### config.mk
export PLATFORM = ihp-sg13g2
export DESIGN_NAME = cpu_multicycle
export DESIGN_NICKNAME = d
export VERILOG_FILES = /design/src/rtl/cpu_multicycle.sv
export SDC_FILE = /design/constraint.sdc
export NUM_CORES = 2
export LEC_CHECK = 0
export ABC_AREA = 1
export BUFFER_PORTS_ARGS = -buffer_cell sg13g2_buf_1
export CAP_MARGIN = 10
export CORE_MARGIN = 18
export CORE_UTILIZATION = 68
export CTS_CLUSTER_DIAMETER = 30
export DETAILED_ROUTE_END_ITERATION = 7
export PLACE_DENSITY_LB_ADDON = 0.1
export RECOVER_POWER = 25
export REMOVE_ABC_BUFFERS = 1
export SETUP_SLACK_MARGIN = 0.4
export SLEW_MARGIN = 10
export SYNTH_ARGS = -nofsm -noshare
export SYNTH_HDL_FRONTEND = slang
export SYNTH_SLANG_ARGS = --single-unit
### constraint.sdc
create_clock -name clk -period 7.9 [get_ports clk]
set_input_delay 0.79 -clock clk [delete_from_list [all_inputs] [get_ports clk]]
set_output_delay 0.79 -clock clk [all_outputs]
set_load 0.05 [all_outputs]
### src/rtl/cpu_multicycle.sv
// Multi-cycle RV32I-subset core: ready/valid instruction fetch, owned register file, retire port.
// Define CPU_RETIRE_COUNTER_EN to add the 64-bit instret retire counter output.
module cpu_multicycle #(
  parameter int              XLEN      = 32,
  parameter int              REG_COUNT = 32,
  parameter logic [XLEN-1:0] RESET_PC  = '0
) (
  input  logic            clk,
  input  logic            rst,
  output logic            imem_req_valid,
  input  logic            imem_req_ready,
  output logic [XLEN-1:0] imem_req_addr,
  input  logic            imem_rsp_valid,
  input  logic [31:0]     imem_rsp_data,
  output logic            retire_valid,
  output logic [XLEN-1:0] retire_pc,
  output logic [4:0]      retire_rd,
  output logic [XLEN-1:0] retire_data,
  output logic            halted,
  output logic            illegal
`ifdef CPU_RETIRE_COUNTER_EN
  ,
  output logic [63:0]     instret
`endif
);

  localparam int         SHW       = $clog2(XLEN);
  localparam int         RIW       = $clog2(REG_COUNT);
  localparam logic [5:0] REG_LIMIT = 6'(REG_COUNT);

  localparam logic [6:0] OPC_OP  = 7'b0110011;
  localparam logic [6:0] OPC_IMM = 7'b0010011;
  localparam logic [6:0] OPC_LUI = 7'b0110111;
  localparam logic [6:0] OPC_SYS = 7'b1110011;

  typedef enum logic [2:0] {
    FETCH_REQ,
    FETCH_WAIT,
    EXECUTE,
    WRITEBACK,
    HALT
  } state_e;

  state_e          state_reg;
  logic [XLEN-1:0] pc_reg;
  logic [31:0]     instr_reg;
  logic            halt_after_reg;
  logic [XLEN-1:0] regs [REG_COUNT];

  logic [6:0]      opcode;
  logic [4:0]      rd_idx;
  logic [4:0]      rs1_idx;
  logic [4:0]      rs2_idx;
  logic [2:0]      funct3;
  logic [6:0]      funct7;
  logic [XLEN-1:0] rs1_val;
  logic [XLEN-1:0] rs2_val;
  logic [XLEN-1:0] imm_i;
  logic [XLEN-1:0] imm_u;
  logic [XLEN-1:0] op_b;
  logic [SHW-1:0]  shamt;
  logic [XLEN-1:0] alu_res;
  logic [XLEN-1:0] pc_next;
  logic            shift_ok;
  logic            op_ok;
  logic            use_rs1;
  logic            use_rs2;
  logic            use_rd;
  logic            is_sys;
  logic            legal;
  logic            wb_we;

  function automatic logic idx_bad(input logic [4:0] idx);
    return {1'b0, idx} >= REG_LIMIT;
  endfunction

  assign opcode  = instr_reg[6:0];
  assign rd_idx  = instr_reg[11:7];
  assign funct3  = instr_reg[14:12];
  assign rs1_idx = instr_reg[19:15];
  assign rs2_idx = instr_reg[24:20];
  assign funct7  = instr_reg[31:25];

  assign rs1_val = (rs1_idx == 5'd0) ? '0 : regs[rs1_idx[RIW-1:0]];
  assign rs2_val = (rs2_idx == 5'd0) ? '0 : regs[rs2_idx[RIW-1:0]];
  assign imm_i   = XLEN'($signed(instr_reg[31:20]));
  assign imm_u   = XLEN'($signed({instr_reg[31:12], 12'h000}));
  assign op_b    = (opcode == OPC_OP) ? rs2_val : imm_i;
  assign shamt   = op_b[SHW-1:0];
  assign pc_next = pc_reg + XLEN'(4);
  assign wb_we   = (state_reg == WRITEBACK) && (retire_rd != 5'd0);

  // Shift immediates: upper funct bits must be clear except bit 30 (SRAI); bit 25 is shamt[5] only for XLEN=64.
  assign shift_ok = !instr_reg[31] && (instr_reg[29:26] == 4'd0) && ((XLEN == 64) || !instr_reg[25]);

  always_comb begin
    alu_res = '0;
    if (opcode == OPC_LUI) begin
      alu_res = imm_u;
    end else begin
      case (funct3)
        3'd0:    alu_res = (opcode == OPC_OP && funct7[5]) ? rs1_val - op_b : rs1_val + op_b;
        3'd1:    alu_res = rs1_val << shamt;
        3'd2:    alu_res[0] = $signed(rs1_val) < $signed(op_b);
        3'd3:    alu_res[0] = rs1_val < op_b;
        3'd4:    alu_res = rs1_val ^ op_b;
        3'd5:    alu_res = funct7[5] ? XLEN'($signed(rs1_val) >>> shamt) : rs1_val >> shamt;
        3'd6:    alu_res = rs1_val | op_b;
        default: alu_res = rs1_val & op_b;
      endcase
    end
  end

  always_comb begin
    op_ok   = 1'b0;
    use_rs1 = 1'b0;
    use_rs2 = 1'b0;
    use_rd  = 1'b0;
    is_sys  = 1'b0;
    case (opcode)
      OPC_OP: begin
        use_rs1 = 1'b1;
        use_rs2 = 1'b1;
        use_rd  = 1'b1;
        op_ok   = (funct7 == 7'd0) || (funct7 == 7'b0100000 && (funct3 == 3'd0 || funct3 == 3'd5));
      end
      OPC_IMM: begin
        use_rs1 = 1'b1;
        use_rd  = 1'b1;
        if (funct3 == 3'd1)      op_ok = shift_ok && !instr_reg[30];
        else if (funct3 == 3'd5) op_ok = shift_ok;
        else                     op_ok = 1'b1;
      end
      OPC_LUI: begin
        use_rd = 1'b1;
        op_ok  = 1'b1;
      end
      OPC_SYS: begin
        // Only ECALL (imm 0) and EBREAK (imm 1) with rd/rs1/funct3 all zero.
        is_sys = (instr_reg[31:21] == 11'd0) && (instr_reg[19:7] == 13'd0);
        op_ok  = is_sys;
      end
      default: op_ok = 1'b0;
    endcase
    legal = op_ok && !(use_rd && idx_bad(rd_idx)) && !(use_rs1 && idx_bad(rs1_idx))
            && !(use_rs2 && idx_bad(rs2_idx));
  end

  always_ff @(posedge clk or negedge rst) begin
    if (!rst) begin
      for (int i = 0; i < REG_COUNT; i++) regs[i] <= '0;
    end else if (wb_we) begin
      regs[retire_rd[RIW-1:0]] <= retire_data;
    end
  end

  always_ff @(posedge clk or negedge rst) begin
    if (!rst) begin
      state_reg      <= FETCH_REQ;
      pc_reg         <= RESET_PC;
      instr_reg      <= '0;
      halt_after_reg <= 1'b0;
      imem_req_valid <= 1'b0;
      imem_req_addr  <= RESET_PC;
      retire_valid   <= 1'b0;
      retire_pc      <= '0;
      retire_rd      <= '0;
      retire_data    <= '0;
      halted         <= 1'b0;
      illegal        <= 1'b0;
    end else begin
      case (state_reg)
        FETCH_REQ: begin
          if (imem_req_valid && imem_req_ready) begin
            imem_req_valid <= 1'b0;
            state_reg      <= FETCH_WAIT;
          end else begin
            imem_req_valid <= 1'b1;
          end
        end
        FETCH_WAIT: begin
          if (imem_rsp_valid) begin
            instr_reg <= imem_rsp_data;
            state_reg <= EXECUTE;
          end
        end
        EXECUTE: begin
          if (!legal) begin
            state_reg     <= HALT;
            halted        <= 1'b1;
            illegal       <= 1'b1;
            imem_req_addr <= '0;
          end else begin
            // retire_data doubles as the result register written back to rd.
            state_reg      <= WRITEBACK;
            retire_valid   <= 1'b1;
            retire_pc      <= pc_reg;
            retire_rd      <= rd_idx;
            retire_data    <= (rd_idx == 5'd0) ? '0 : alu_res;
            halt_after_reg <= is_sys;
          end
        end
        WRITEBACK: begin
          retire_valid <= 1'b0;
          retire_pc    <= '0;
          retire_rd    <= '0;
          retire_data  <= '0;
          pc_reg       <= pc_next;
          if (halt_after_reg) begin
            state_reg     <= HALT;
            halted        <= 1'b1;
            imem_req_addr <= '0;
          end else begin
            state_reg      <= FETCH_REQ;
            imem_req_valid <= 1'b1;
            imem_req_addr  <= pc_next;
          end
        end
        HALT: ;
        default: state_reg <= HALT;
      endcase
    end
  end

`ifdef CPU_RETIRE_COUNTER_EN
  always_ff @(posedge clk or negedge rst) begin
    if (!rst) instret <= '0;
    else if (state_reg == WRITEBACK) instret <= instret + 64'd1;
  end
`endif

endmodule
==> results.sh <==
export IMPL_wire_per_inst_um=40.44
export IMPL_layout_drive_gt1_share=0.07839
export IMPL_cts_buffers=389
export IMPL_synth_xor_area_frac=0.001571
export IMPL_syn_area_um2=129400
export IMPL_rows=115
export IMPL_core_area_um2=189500
export IMPL_yosys_register_bits=1159
export IMPL_tapCellCount=0
export IMPL_antenna_left=0
export IMPL_synth_compound_area_frac=0.2334
export IMPL_cts_resized=0
export IMPL_synth_most_common_cell="o21ai_1"
export IMPL_worst_hold_slack_ns=0.2864
export IMPL_cp_arrival_ns=5.52
export IMPL_fmax_ghz=0.1918
export IMPL_yosys_top_cells_count="o21ai_1, nand2_1, dfrbpq_1"
export IMPL_clk_pin_slew_ns=0.02
export IMPL_floorplan_die_area_um2=223000
export IMPL_postCtsHoldBufs=0
export IMPL_required_ns=8.21
export IMPL_outcome="finished with violations"
export IMPL_rsz0062_at_grt="no"
export IMPL_metal2Wirelength_um=159600
export IMPL_syn_avg_cell_area_um2=14.35
export IMPL_clock_path_buffers=4
export IMPL_vias=78917
export IMPL_max_cap_violations=0
export IMPL_hold_class="flip-flop to flip-flop"
export IMPL_fin_crit_sh=0.6600
export IMPL_die_h_um=472.2
export IMPL_p_leak_nw=3727
export IMPL_start_util=0.6830
export IMPL_cts_tree="built"
export IMPL_critPathLaunchType="flip-flop"
export IMPL_gp_congestion=0.6565
export IMPL_htree_levels=6
export IMPL_area_growth_pct=14.85
export IMPL_grt_ovfl_total=0
export IMPL_maxSlewHeadroom=0.5943
export IMPL_ys_seq_area_frac=0.4388
export IMPL_fin_skew_ns=0.01724
export IMPL_finalSetupViolCount=0
export IMPL_final_cells=10193
export IMPL_yosys_cell_types_count=43
export IMPL_detailroute_wirelength_metal4_um=72310
export IMPL_yosys_area_share_simple=0.2006
export IMPL_critPathMaxStageDelay_ns=0.31
export IMPL_violations="max-fanout violations"
export IMPL_cts_setup_buffers=0
export IMPL_port_buffers=136
export IMPL_min_period_ns=5.214
export IMPL_ys_flop_type="dfrbpq_1"
export IMPL_nets=10010
export IMPL_drtIter0Drc=9881
export IMPL_grt_pass1_wl_um=584900
export IMPL_die_x_um=472.2
export IMPL_first_pass_iters=8
export IMPL_synth_top_area_frac=0.4388
export IMPL_place_inst=9583
export IMPL_vias_per_cell=7.742
export IMPL_grt_max_degree=17
export IMPL_track_usage=0.2297
export IMPL_powerDensity_nw_per_um2=193.5
export IMPL_largest_register_ffs=992
export IMPL_yosys_warnings=1
export IMPL_grt_pass1_vias=70939
export IMPL_end_kind="flip-flop"
export IMPL_cts_sinks=1159
export IMPL_cts_root_buf="buf_16"
export IMPL_muxShareOfSynthArea=0.006030
export IMPL_dp_hpwl_um=311000
export IMPL_crit_slowest_cell="buf_1"
export IMPL_worstSetupPathType="flip-flop to flip-flop"
export IMPL_synth_largest_area_cell="dfrbpq_1"
export IMPL_routed_wl_um=412200
export IMPL_syn_inst=9019
export IMPL_antenna_found_initial=2
export IMPL_route_metal3_wl_um=173800
export IMPL_report_final_slew_viol_count=0
export IMPL_drv_fanout=1
export IMPL_drc=0
export IMPL_synth_comb_area_leader="compound AO/OA/AOI/OAI gates"
export IMPL_ir_drop_v=0.01169
export IMPL_ios=141
export IMPL_hold_viol=0
export IMPL_clkLatencyLatePin_ns=0.44
export IMPL_path_common_cell="nand2_2"
export IMPL_crit_fanout=8
export IMPL_fillCellCount=7645
export IMPL_synthTopCellsByArea="dfrbpq_1, o21ai_1, nand2_1"
export IMPL_worst_pin_slew_ns=1.017
[area by class of cell]
class                   count  area, µm²  share of cell area
tie cells                   4      29.03           0.0001953
clock buffers             454      19590              0.1318
multi-input cells        6390      57140              0.3845
flip-flops and latches   1159      56780              0.3821
repair buffers           1442      10470             0.07045
inverters                 588       3485             0.02345
clock inverters           155       1105            0.007435
diodes                      1      5.443          0.00003663
[worst paths after layout]
path / start / to / slack (ns) / depth (start not counted)
setup / recovery: instr_reg[20] / retire_data[29] / 2.69 / 50
hold reg to reg: retire_pc[20] / retire_pc[20] / 0.29 / 2
max in group asynchronous: rst / retire_data[18] / 4.81 / 9
setup reg to reg: instr_reg[20] / retire_data[29] / 2.69 / 50
min in group asynchronous: rst / retire_pc[23] / 0.79 / 1
hold / removal: retire_pc[20] / retire_pc[20] / 0.29 / 2
[kinds of logic after synthesis]
family,Yosys count
other,1
xor gates and xnor gates,14
muxes,43
buffers and inverters,1469
AOI/OAI and AO/OA,3113
and+or+nand+nor,3220
DFF,1159
[worst max-delay path: cells and delay by family (launching register included)]
family	cells	cell delay [ns]
simple gates	37	2.77
buf+inv	8	1.60
compound gates	4	0.39
flops	1	0.23
xor+xnor	1	0.08
[metrics by stage]
step             util  instance area (µm²)  TNS [ns]  worst slack [ns]  power (mW)
6_report       0.7844               148600         0             2.686       28.75
5_1_grt        0.7844               148600         0             2.422       29.46
4_1_cts        0.7844               148600         0             2.905       28.19
3_5_place_dp   0.6752               127900         0             2.962       17.33
3_3_place_gp   0.6752               127900         0             3.054       17.22
2_1_floorplan       -               117500    -75.00            -2.839       14.15
[layout by cell type (no fill, tap or decap), types with 254 or more instances in the layout]
cell type  Yosys  layout
dfrbpq_1    1159    1159
o21ai_1     1948    1948
a221oi_1     254     254
inv_1        510     577
buf_1        473    1440
buf_16        40     408
nand2_1     1754    1755
a21oi_1      664     664
nor2_1       351     352
nand3_1      463     463
[per-layer routing]
layer,vias to the layer above,track usage,share of wire
Metal3,7921,0.3520,0.42
Metal2,36607,0.5201,0.39
Metal4,590,0.06134,0.18
Metal1,33799,-,-
Metal5,-,0.006535,0.016
[report_power, final]
part	internal, mW	switching, mW
Clock	8.00	2.90
Sequential	8.18	0.139
Combinational	2.47	7.05
Total	18.7	10.1
No activity file was read; power rests on OpenSTA's default activity.
